<file path="src/rtl/cpu_rp2a03_apu_frame_sequencer.sv">
// APU frame sequencer with the $4015 status/enable and $4017 mode/IRQ-inhibit registers.
// Optional macro APU_FRAME_IRQ_EN enables the frame IRQ flag.
module cpu_rp2a03_apu_frame_sequencer #(
  parameter int CNT_W    = 16,
  parameter int STEP1    = 7457,
  parameter int STEP2    = 14913,
  parameter int STEP3    = 22371,
  parameter int STEP4_M0 = 29829,
  parameter int STEP4_M1 = 37281
) (
  input  logic       clk_i,
  input  logic       rst_i,
  input  logic       cpu_cycle_i,
  input  logic       status_reg_wr_i,
  input  logic       frame_reg_wr_i,
  input  logic       status_reg_rd_i,
  input  logic [7:0] regs_wr_data_i,
  output logic [7:0] status_rd_data_o,
  input  logic [4:0] channel_is_active_i,
  input  logic       dmc_irq_i,
  output logic [4:0] channel_enabled_o,
  output logic       quarter_frame_o,
  output logic       half_frame_o,
  output logic       irq_o
);

  localparam logic [CNT_W-1:0] S1   = CNT_W'(STEP1);
  localparam logic [CNT_W-1:0] S2   = CNT_W'(STEP2);
  localparam logic [CNT_W-1:0] S3   = CNT_W'(STEP3);
  localparam logic [CNT_W-1:0] S4M0 = CNT_W'(STEP4_M0);
  localparam logic [CNT_W-1:0] S4M1 = CNT_W'(STEP4_M1);
  localparam logic [CNT_W-1:0] S4PR = CNT_W'(STEP4_M0 - 1);

  logic [CNT_W-1:0] cnt_q, cnt_d;
  logic             mode_q, mode_d;
  logic             inhibit_q, inhibit_d;
  logic             parity_q, parity_d;
  logic [2:0]       delay_q, delay_d;
  logic [4:0]       en_q, en_d;
  logic             qf_q, qf_d;
  logic             hf_q, hf_d;
  logic [7:0]       rd_q, rd_d;
  logic [CNT_W-1:0] final_w;
  logic             irq_bit_w;
  logic             unused_ok;

  assign final_w = mode_q ? S4M1 : S4M0;

  always_comb begin
    cnt_d     = cnt_q;
    mode_d    = mode_q;
    inhibit_d = inhibit_q;
    parity_d  = parity_q;
    delay_d   = delay_q;
    en_d      = en_q;
    qf_d      = 1'b0;
    hf_d      = 1'b0;
    rd_d      = rd_q;
    if (cpu_cycle_i) begin
      parity_d = ~parity_q;
      cnt_d    = (cnt_q == final_w) ? '0 : cnt_q + CNT_W'(1);
      if (cnt_q == S1 || cnt_q == S2 || cnt_q == S3 || cnt_q == final_w)
        qf_d = 1'b1;
      if (cnt_q == S2 || cnt_q == final_w)
        hf_d = 1'b1;
      // Pending $4017 restart: the matched step strobe still fires
      if (delay_q != 3'd0) begin
        delay_d = delay_q - 3'd1;
        if (delay_q == 3'd1) begin
          cnt_d = '0;
          if (mode_q) begin
            qf_d = 1'b1;
            hf_d = 1'b1;
          end
        end
      end
    end
    if (frame_reg_wr_i) begin
      mode_d    = regs_wr_data_i[7];
      inhibit_d = regs_wr_data_i[6];
      delay_d   = parity_q ? 3'd4 : 3'd3;
    end
    if (status_reg_wr_i)
      en_d = regs_wr_data_i[4:0];
    if (status_reg_rd_i)
      rd_d = {dmc_irq_i, irq_bit_w, 1'b0, channel_is_active_i};
  end

`ifdef APU_FRAME_IRQ_EN
  logic irq_flag_q, irq_flag_d;

  always_comb begin
    irq_flag_d = irq_flag_q;
    if (status_reg_rd_i)
      irq_flag_d = 1'b0;
    if (cpu_cycle_i && !mode_q && !inhibit_q &&
        (cnt_q == S4PR || cnt_q == S4M0))
      irq_flag_d = 1'b1;
    if (frame_reg_wr_i && regs_wr_data_i[6])
      irq_flag_d = 1'b0;
  end

  always_ff @(posedge clk_i) begin
    if (rst_i) irq_flag_q <= 1'b0;
    else       irq_flag_q <= irq_flag_d;
  end

  assign irq_bit_w = irq_flag_q;
  assign irq_o     = irq_flag_q | dmc_irq_i;
`else
  assign irq_bit_w = 1'b0;
  assign irq_o     = dmc_irq_i;
`endif

  assign unused_ok = ^{regs_wr_data_i[5], inhibit_q};

  always_ff @(posedge clk_i) begin
    if (rst_i) begin
      cnt_q     <= '0;
      mode_q    <= 1'b0;
      inhibit_q <= 1'b0;
      parity_q  <= 1'b0;
      delay_q   <= 3'd0;
      en_q      <= 5'd0;
      qf_q      <= 1'b0;
      hf_q      <= 1'b0;
      rd_q      <= 8'd0;
    end else begin
      cnt_q     <= cnt_d;
      mode_q    <= mode_d;
      inhibit_q <= inhibit_d;
      parity_q  <= parity_d;
      delay_q   <= delay_d;
      en_q      <= en_d;
      qf_q      <= qf_d;
      hf_q      <= hf_d;
      rd_q      <= rd_d;
    end
  end

  assign channel_enabled_o = en_q;
  assign quarter_frame_o   = qf_q;
  assign half_frame_o      = hf_q;
  assign status_rd_data_o  = rd_q;

endmodule
</file>
<file path="config.mk">
export PLATFORM = asap7
export DESIGN_NAME = cpu_rp2a03_apu_frame_sequencer
export DESIGN_NICKNAME = d
export VERILOG_FILES = /design/src/rtl/cpu_rp2a03_apu_frame_sequencer.sv
export SDC_FILE = /design/constraint.sdc
export NUM_CORES = 1
export LEC_CHECK = 0
export BUFFER_PORTS_ARGS = -buffer_cell BUFx4_ASAP7_75t_R
export CAP_MARGIN = 20
export CORE_MARGIN = 0.75
export CORE_UTILIZATION = 30
export CORNER = BC
export CTS_CLUSTER_SIZE = 14
export DETAILED_ROUTE_END_ITERATION = 7
export SLEW_MARGIN = 30
export SYNTH_ARGS = -nofsm -noshare
export SYNTH_HDL_FRONTEND = slang
export SYNTH_SLANG_ARGS = --single-unit
</file>
<file path="constraint.sdc">
# times in ps, capacitances in fF
create_clock -name clk_i -period 368 [get_ports clk_i]
set_clock_uncertainty 15 [all_clocks]
set_input_delay 36.8 -clock clk_i [delete_from_list [all_inputs] [get_ports clk_i]]
set_output_delay 36.8 -clock clk_i [all_outputs]
set_load 5 [all_outputs]
</file>
==> impl_metrics.tcl, run 1 <==
set metrics [dict create \
    status "completed" \
    clock_latency_ps 38 \
    finalSetupViolations 0 \
    synth-seq-cells 34 \
    netlist.area_leader.share_pct 39.63 \
    start_util_pct 30.77 \
    clkTransAtPathRegs_ps 24 \
    cts.sinks 34 \
    clockBufferDepth 2 \
    synth_common_cells "INVx1 (41), DFFHQNx1 (34), NAND2x1 (21)" \
    synthXorXnorAreaFrac_pct 5.186 \
    fillers 399 \
    grt_pass1_wl_microns 714 \
    syn_inst 207 \
    layout.nets 257 \
    p_leak_nw 18.10 \
    critPathLaunchType "flip-flop" \
    antenna_cells 0 \
    synth-compound-area-share_pct 14.98 \
    cts_tree "built" \
    ys_seq_area_share_pct 39.63 \
    fmax_mhz 4188 \
    worstPathRequired_ps 385 \
    synth_comb_area_leader "simple AND/OR/NAND/NOR gates" \
    grt_max_degree 17 \
    grt_busiest_layer "M2" \
    slew_headroom_pct 79.03 \
    powerDensity_mw_per_mm2 9984 \
    synthTopCellsByArea "DFFHQNx1 (40%), NAND2x1 (7.3%), INVx1 (7.2%)" \
    max_cap_violations 0 \
    port_buffers 31 \
    grtUsagem4_pct 1.841 \
    syn_area_per_cell_sq_um 0.1209 \
    die-area_sq_um 113.0 \
    r2r_setup_slack_ps 129 \
    postCtsResizedCells 0 \
    cp_data_arrival_time_ps 256 \
    grt_use_m2_pct 10.86 \
    yosys_most_used_dff "DFFHQNx1" \
    synth-async-reset-ratio_pct 0 \
    wirelength_microns 433 \
    h-tree-depth 2 \
    num_rows 33 \
    gp_congestion 0.5640 \
    dp_hpwl_microns 317.7 \
    synth_cell_types 29 \
    grt_use_m3_pct 8.911 \
    synth-adder-area-share_pct 0 \
    gr-total-overflow 0 \
    worstPathMaxFanout 11 \
    dr.pass1.iters 4 \
    yosysMostFrequentCell "INVx1" \
    die_h_microns 10.63 \
    ant_nets 0 \
    postCtsSetupBuffers 0 \
    yosys.area.top_type "DFFHQNx1" \
    critPathKind "flip-flop to flip-flop" \
    setup_tns_ps 0 \
    via_per_inst 5.862 \
    grt_pass1_vias 1719 \
    synth_area_sq_um 25.02 \
    holdBufCountCts 1 \
    drc 0 \
    area_growth_pct 21.16 \
    place_inst 295 \
    track_usage_pct 4.865 \
    rsz0062_at_grt "no" \
    maxSlewViolCount 0 \
    ios 36 \
    vias 1782 \
    worstMarginPinSlew_ps 67.09 \
    numCtsBuffers 5 \
    final_util_pct 37.28 \
    ys_warn_count 1 \
    die_w_microns 10.63 \
    drive_above_1_share_pct 34.03 \
    crit_path_end_kind "flip-flop" \
    synth-simple-area-share_pct 29.37 \
    wl_per_cell_microns 1.424 \
    period_needed_ps 238.8 \
    stdcell_count 304 \
    first_iter_violations 54 \
    cts_root_buf "BUFx2" \
    ir_drop_uv 1903 \
    core-area_sq_um 81.31 \
    finalHoldViolations 0 \
    finalCritPeriodShare_pct 64.89 \
    hp-class "primary input to flip-flop" \
]
-- path summary, 6_finish.rpt --
path                  start    endpoint  cells after the start
max                cnt_q[2]   cnt_q[14]                      5
min          frame_reg_wr_i  delay_q[1]                      2
max reg2reg        cnt_q[2]   cnt_q[14]                      5
min reg2reg        cnt_q[4]    cnt_q[4]                      2
-- report_power, final --
part           switching (mW)  internal, mW
Clock                  0.0504        0.0564
Combinational          0.0229        0.0239
Sequential            0.00434         0.145
Total                  0.0776         0.225
-- kinds of logic after synthesis --
group,Yosys count
other,1
and+or+nand+nor,79
DFF,34
AOI/OAI and AO/OA,33
xor gates and xnor gates,8
buffers and inverters,52
-- state kept, by name, summed over array words and instances, names as in the netlist --
signal,cells
channel_enabled_o,5
cnt_q,16
delay_q,3
half_frame_o,1
mode_q,1
parity_q,1
quarter_frame_o,1
status_rd_data_o,6
-- layer usage --
metal	share of wire [%]	routed length (microns)
M4	7.9	34
M2	43	188
M5	4.4	19
M6	0	0
M3	44	191
M7	0	0
-- through the flow --
stage	worst slack (ps)	cell area, sq um	power, mW	hold WS (ps)
3_5_place_dp	129.7	29.34	0.2012	35.88
2_1_floorplan	144.3	25.06	0.1868	18.12
6_report	129.2	30.31	0.3026	3.653
4_1_cts	130.9	30.31	0.3052	2.824
5_1_grt	126.2	30.31	0.3120	1.088
3_3_place_gp	128.9	29.34	0.2010	35.78
-- critical path: stages (launching register included) --
cell and delay, ps:
DFFHQNx1 56, OR3x1 29, OR4x1 50, OR5x1 40, XOR2x2 26, AND2x4 13
-- area by class of cell --
class                           count  area, sq um  area share [%]
Multi-Input combinational cell    120        12.39           40.89
Sequential cell                    34        9.914           32.71
Timing Repair Buffer               32        3.237           10.68
Tap cell                           66        1.925           6.349
Inverter                           42        1.852           6.109
Clock buffer                        7       0.8311           2.742
Tie cell                            2      0.08748          0.2886
Clock inverter                      1      0.07290          0.2405
-- placed cells by master (no fill, tap or decap), types with 4 or more instances in the layout --
cell type,count
OR4x1,6
AND5x1,4
BUFx4,31
DFFHQNx1,34
XNOR2x2,4
OR5x1,5
NOR2x1,5
OA21x2,4
AND3x1,12
OA211x2,14
INVx1,41
OR3x1,10
NAND2x1,21
BUFx2,6
AOI21x1,4
AO21x1,6
AND2x2,10
Note: power is estimated with default switching activity, not from simulation.
==> inputs of run 2 (changes only) <==
==> constraint.sdc (replaced) <==
# times in ps, capacitances in fF
create_clock -name clk_i -period 225 [get_ports clk_i]
set_clock_uncertainty 15 [all_clocks]
set_input_delay 22.5 -clock clk_i [delete_from_list [all_inputs] [get_ports clk_i]]
set_output_delay 22.5 -clock clk_i [all_outputs]
set_load 5 [all_outputs]
==> impl_metrics.tcl, run 2 (same netlist as run 1, synthesis figures left out) <==
set metrics [dict create \
    worstPathMaxFanout 6 \
    drc 0 \
    worstMarginPinSlew_ps 41.64 \
    core-area_sq_um 81.31 \
    crit_path_end_kind "flip-flop" \
    r2r_setup_slack_ps 15 \
    grt_use_m3_pct 9.525 \
    hold_path_depth 4 \
    status "completed" \
    clkTransAtPathRegs_ps 24 \
    setup_tns_ps 0 \
    gp_congestion 0.5621 \
    r2r_cells 6 \
    p_sw_uw 126.9 \
    max_cap_violations 0 \
    postCtsSetupBuffers 0 \
    regMostFlops "cnt_q" \
    die-area_sq_um 113.0 \
    wl_per_cell_microns 1.365 \
    layout_common_cells "INVx1 (41), DFFHQNx1 (34), BUFx4 (31), NAND2x1 (21), OA211x2 (14)" \
    num_rows 33 \
    p_int_uw 408.5 \
    start_util_pct 30.77 \
    grt_use_m2_pct 11.50 \
    ios 36 \
    track_usage_pct 5.056 \
    slew_headroom_pct 86.99 \
    first_iter_violations 46 \
    die_w_microns 10.63 \
    clockPowerShare_pct 39.4 \
    finalHoldViolations 0 \
    rsz0062_at_grt "no" \
    maxSlewViolCount 0 \
    largest_register_ffs 16 \
    r2r-end "cnt_q[8]" \
    layout.nets 276 \
    hp-class "primary input to flip-flop" \
    grt_max_degree 16 \
    power_switching_share_pct 23.71 \
    grtUsagem4_pct 1.480 \
    multi_input_area_sq_um 12.39 \
    clock_latency_ps 38 \
    cp_data_arrival_time_ps 226 \
    cts_root_buf "BUFx2" \
    dp_hpwl_microns 338.8 \
    critPathLaunchType "flip-flop" \
    period_needed_ps 210.0 \
    fmax_mhz 4762 \
    cts.sinks 34 \
    wirelength_microns 441 \
    p_leak_nw 20.57 \
    cts_tree "built" \
    gr-total-overflow 0 \
    combPwrFrac_pct 15.3 \
    layout_commonest_cell "INVx1" \
    via_per_inst 5.591 \
    grt_busiest_layer "M2" \
    dr.pass1.iters 3 \
    postCtsResizedCells 0 \
    r2r_start "cnt_q[2]" \
    vias 1806 \
    grt_pass1_wl_microns 739 \
    worstPathRequired_ps 241 \
    hold_path_end "delay_q[2]" \
    finalSetupViolations 0 \
    h-tree-depth 2 \
    critPathKind "flip-flop to flip-flop" \
    ant_nets 0 \
    holdBufCountCts 7 \
    ir_drop_uv 4314 \
    sequentialPowerShare_pct 45.3 \
    port_buffers 31 \
    powerDensity_mw_per_mm2 16630 \
    drive_above_1_share_pct 38.91 \
    grt_pass1_vias 1763 \
    antenna_cells 0 \
    area_growth_pct 28.67 \
    hp-start "rst_i" \
    numCtsBuffers 5 \
    clockBufferDepth 2 \
    regArea_sq_um 9.914 \
    fillers 429 \
    die_h_microns 10.63 \
    finalCritPeriodShare_pct 93.32 \
    total_power_uw 535.4 \
]
-- run 2: cell types whose count changed in the layout (fill, tap and decap cells not counted) --
cell	before	now
BUFx12	2	1
BUFx6f	0	1
BUFx2	6	12
BUFx3	0	12
BUFx4f	0	1
INVx3	1	0
BUFx24	0	1
-- run 2: critical path: stages (launching register included) --
cell	delay [ps]
DFFHQNx1	41
OR3x1	25
OR4x1	42
BUFx6f	21
OR4x1	31
NAND2x1	9
AND3x1	18
-- run 2: routing by layer --
metal	wire length, microns	vias to the layer above
M1	-	778
M2	202	934
M3	195	69
M4	26	25
M5	17	0
M6	0	0
M7	0	-
-- run 2: per-stage QoR --
step	setup slack, ps	util, %	hold WS (ps)	instances	cell area, sq um
finish	15.02	39.59	3.836	323	32.19
global route	9.138	39.59	2.806	323	32.19
CTS	14.43	39.59	2.700	323	32.19
detailed placement	13.21	37.55	22.95	308	30.53
global placement	13.98	37.55	22.83	308	30.53
floorplan	1.274	-	3.820	208	25.06
-- run 2: how the worst max path moves through the flow --
stage | slack, ps | start | cells after the start | end
after global routing | 9 | cnt_q[2] | 6 | cnt_q[8]
final | 15 | cnt_q[2] | 6 | cnt_q[8]
after floorplan | 1 | cnt_q[2] | 6 | cnt_q[14]
after global placement | 14 | cnt_q[2] | 6 | cnt_q[8]
after detailed placement | 13 | cnt_q[4] | 6 | cnt_q[8]
after CTS | 14 | cnt_q[2] | 6 | cnt_q[8]
-- run 2: final cells by class --
| cell class | count | share of cell area (%) |
|---|---|---|
| clock buffer | 8 | 3.578 |
| inverter | 42 | 5.752 |
| multi-input combinational | 120 | 38.50 |
| sequential | 34 | 30.80 |
| tap | 66 | 5.978 |
| tie | 2 | 0.2717 |
| timing repair buffer | 51 | 15.13 |
-- run 2: power groups by stage --
stage | clock, mW | sequential (mW) | combinational [mW]
after floorplan | 0 | 0.252 | 0.0537
after global placement | 0 | 0.251 | 0.0795
after detailed placement | 0 | 0.251 | 0.0797
after CTS | 0.215 | 0.243 | 0.0827
after global routing | 0.222 | 0.243 | 0.0860
final | 0.211 | 0.243 | 0.0820
==> inputs of run 3 (changes only) <==
--- a/config.mk
+++ b/config.mk
@@ -7,8 +7,8 @@
 export LEC_CHECK = 0
 export BUFFER_PORTS_ARGS = -buffer_cell BUFx4_ASAP7_75t_R
 export CAP_MARGIN = 20
-export CORE_MARGIN = 0.75
-export CORE_UTILIZATION = 30
+export CORE_MARGIN = 1
+export CORE_UTILIZATION = 39
 export CORNER = BC
 export CTS_CLUSTER_SIZE = 14
 export DETAILED_ROUTE_END_ITERATION = 7
==> impl_metrics.tcl, run 3 (same netlist as run 1, synthesis figures left out) <==
set metrics [dict create \
    grt_max_degree 16 \
    hp-class "primary input to flip-flop" \
    ir_drop_uv 3158 \
    clock_latency_ps 39 \
    place_inst 298 \
    maxSlewViolCount 0 \
    clockBufferDepth 2 \
    cp_data_arrival_time_ps 225 \
    r2r_setup_slack_ps 19 \
    layout_commonest_cell "INVx1" \
    cts_root_buf "BUFx2" \
    ios 36 \
    gr-total-overflow 0 \
    cts.sinks 34 \
    h-tree-depth 2 \
    die-area_sq_um 100.2 \
    r2r_start "cnt_q[4]" \
    r2r_cells 6 \
    worstMarginPinSlew_ps 61.49 \
    worstPathRequired_ps 244 \
    die_w_microns 10.01 \
    antenna_cells 0 \
    postCtsResizedCells 0 \
    clkTransAtPathRegs_ps 27 \
    wl_m3_microns 196 \
    timing.final.ws_setup_ps 18.97 \
    slew_headroom_pct 80.78 \
    hp-start "regs_wr_data_i[7]" \
    cts_tree "built" \
    hold_path_depth 3 \
    layout_common_cells "INVx1 (41), DFFHQNx1 (34), BUFx4 (31), NAND2x1 (21), OA211x2 (14)" \
    dr.pass1.iters 2 \
    layout.nets 275 \
    finalHoldViolations 0 \
    die_h_microns 10.01 \
    whs_ps 2.621 \
    largest_register_ffs 16 \
    max_cap_violations 0 \
    track_usage_pct 5.626 \
    core-area_sq_um 62.15 \
    setup_tns_ps 0 \
    wl_m2_microns 196 \
    dr_wl_m4_microns 32 \
    hold_path_end "mode_q" \
    drc 0 \
    r2r-end "cnt_q[8]" \
    finalSetupViolations 0 \
    via_per_inst 5.803 \
    powerDensity_mw_per_mm2 14430 \
    status "completed" \
    first_iter_violations 27 \
    critPathLaunchType "flip-flop" \
    ant_nets 0 \
    dp_slack_ps 16.31 \
    wl_per_cell_microns 1.420 \
    dp_hpwl_microns 334.4 \
    wirelength_microns 446 \
    gp_congestion 0.5026 \
    p_leak_nw 19.63 \
    stdcell_count 314 \
    numCtsBuffers 5 \
    num_rows 29 \
    period_needed_ps 206.0 \
    port_buffers 31 \
    vias 1822 \
    worstPathMaxFanout 7 \
    fmax_mhz 4854 \
    grt_pass1_wl_microns 723 \
    critPathKind "flip-flop to flip-flop" \
    finalCritPeriodShare_pct 91.57 \
    crit_path_end_kind "flip-flop" \
    fillers 350 \
    grt_pass1_vias 1677 \
    rsz0062_at_grt "no" \
    drive_above_1_share_pct 38.67 \
    area_growth_pct 24.94 \
    regMostFlops "cnt_q" \
    start_util_pct 40.25 \
]
run 3: changes by cell type in the layout (fill, tap and decap cells not counted), sizes merged:
cell  delta
BUF      -4
INV      +3
run 3: how the worst max path moves through the flow:
stage               startpoint  depth (start not counted)        end  slack (ps)
detailed placement    cnt_q[4]                          6   cnt_q[8]          16
CTS                   cnt_q[4]                          6   cnt_q[8]          20
global placement      cnt_q[4]                          6   cnt_q[8]          16
global route          cnt_q[3]                          6   cnt_q[8]          14
floorplan             cnt_q[2]                          6  cnt_q[14]           1
finish                cnt_q[4]                          6   cnt_q[8]          19
run 3: repair_timing:
| action | CTS | global route |
|---|---|---|
| endpoints found under the hold margin | 18 | 0 |
| setup buffers | 0 | 0 |
| hold buffers | 8 | 0 |
run 3: critical path, stage by stage (launching register included):
cell,delay [ps]
DFFHQNx1,41
OR3x1,24
OR4x1,37
BUFx3,24
OR4x1,31
NAND2x1,9
AND3x1,18
run 3: layout make-up:
cell class,instances,area [sq um],share of cell area [%]
tie cells,2,0.08748,0.2799
multi-input cells,120,12.39,39.65
flip-flops and latches,34,9.914,31.72
clock buffers,5,0.3645,1.166
inverters,42,1.852,5.924
clock inverters,3,0.2479,0.7929
repair buffers,50,4.709,15.07
well taps,58,1.691,5.410
run 3: metal layers:
metal	global-route usage [%]	vias up	part of all wire (%)
M1	-	775	-
M2	13.33	939	44
M3	9.931	81	44
M4	1.755	27	7.2
M5	2.596	0	4.5
M6	0	0	0
M7	0	-	0
run 3: where the power goes:
part           internal (mW)  total [mW]  switching [mW]
Clock                 0.0389       0.127          0.0882
Combinational         0.0419      0.0803          0.0384
Sequential             0.237       0.244         0.00689
Total                  0.318       0.451           0.133
run 3: stage by stage:
stage / power (mW) / area, sq um / utilization, %
global placement: 0.3298 / 30.06 / 48.37
global route: 0.4637 / 31.26 / 50.29
detailed placement: 0.3300 / 30.06 / 48.37
finish: 0.4510 / 31.26 / 50.29
CTS: 0.4540 / 31.26 / 50.29
floorplan: 0.3055 / 25.06 / -
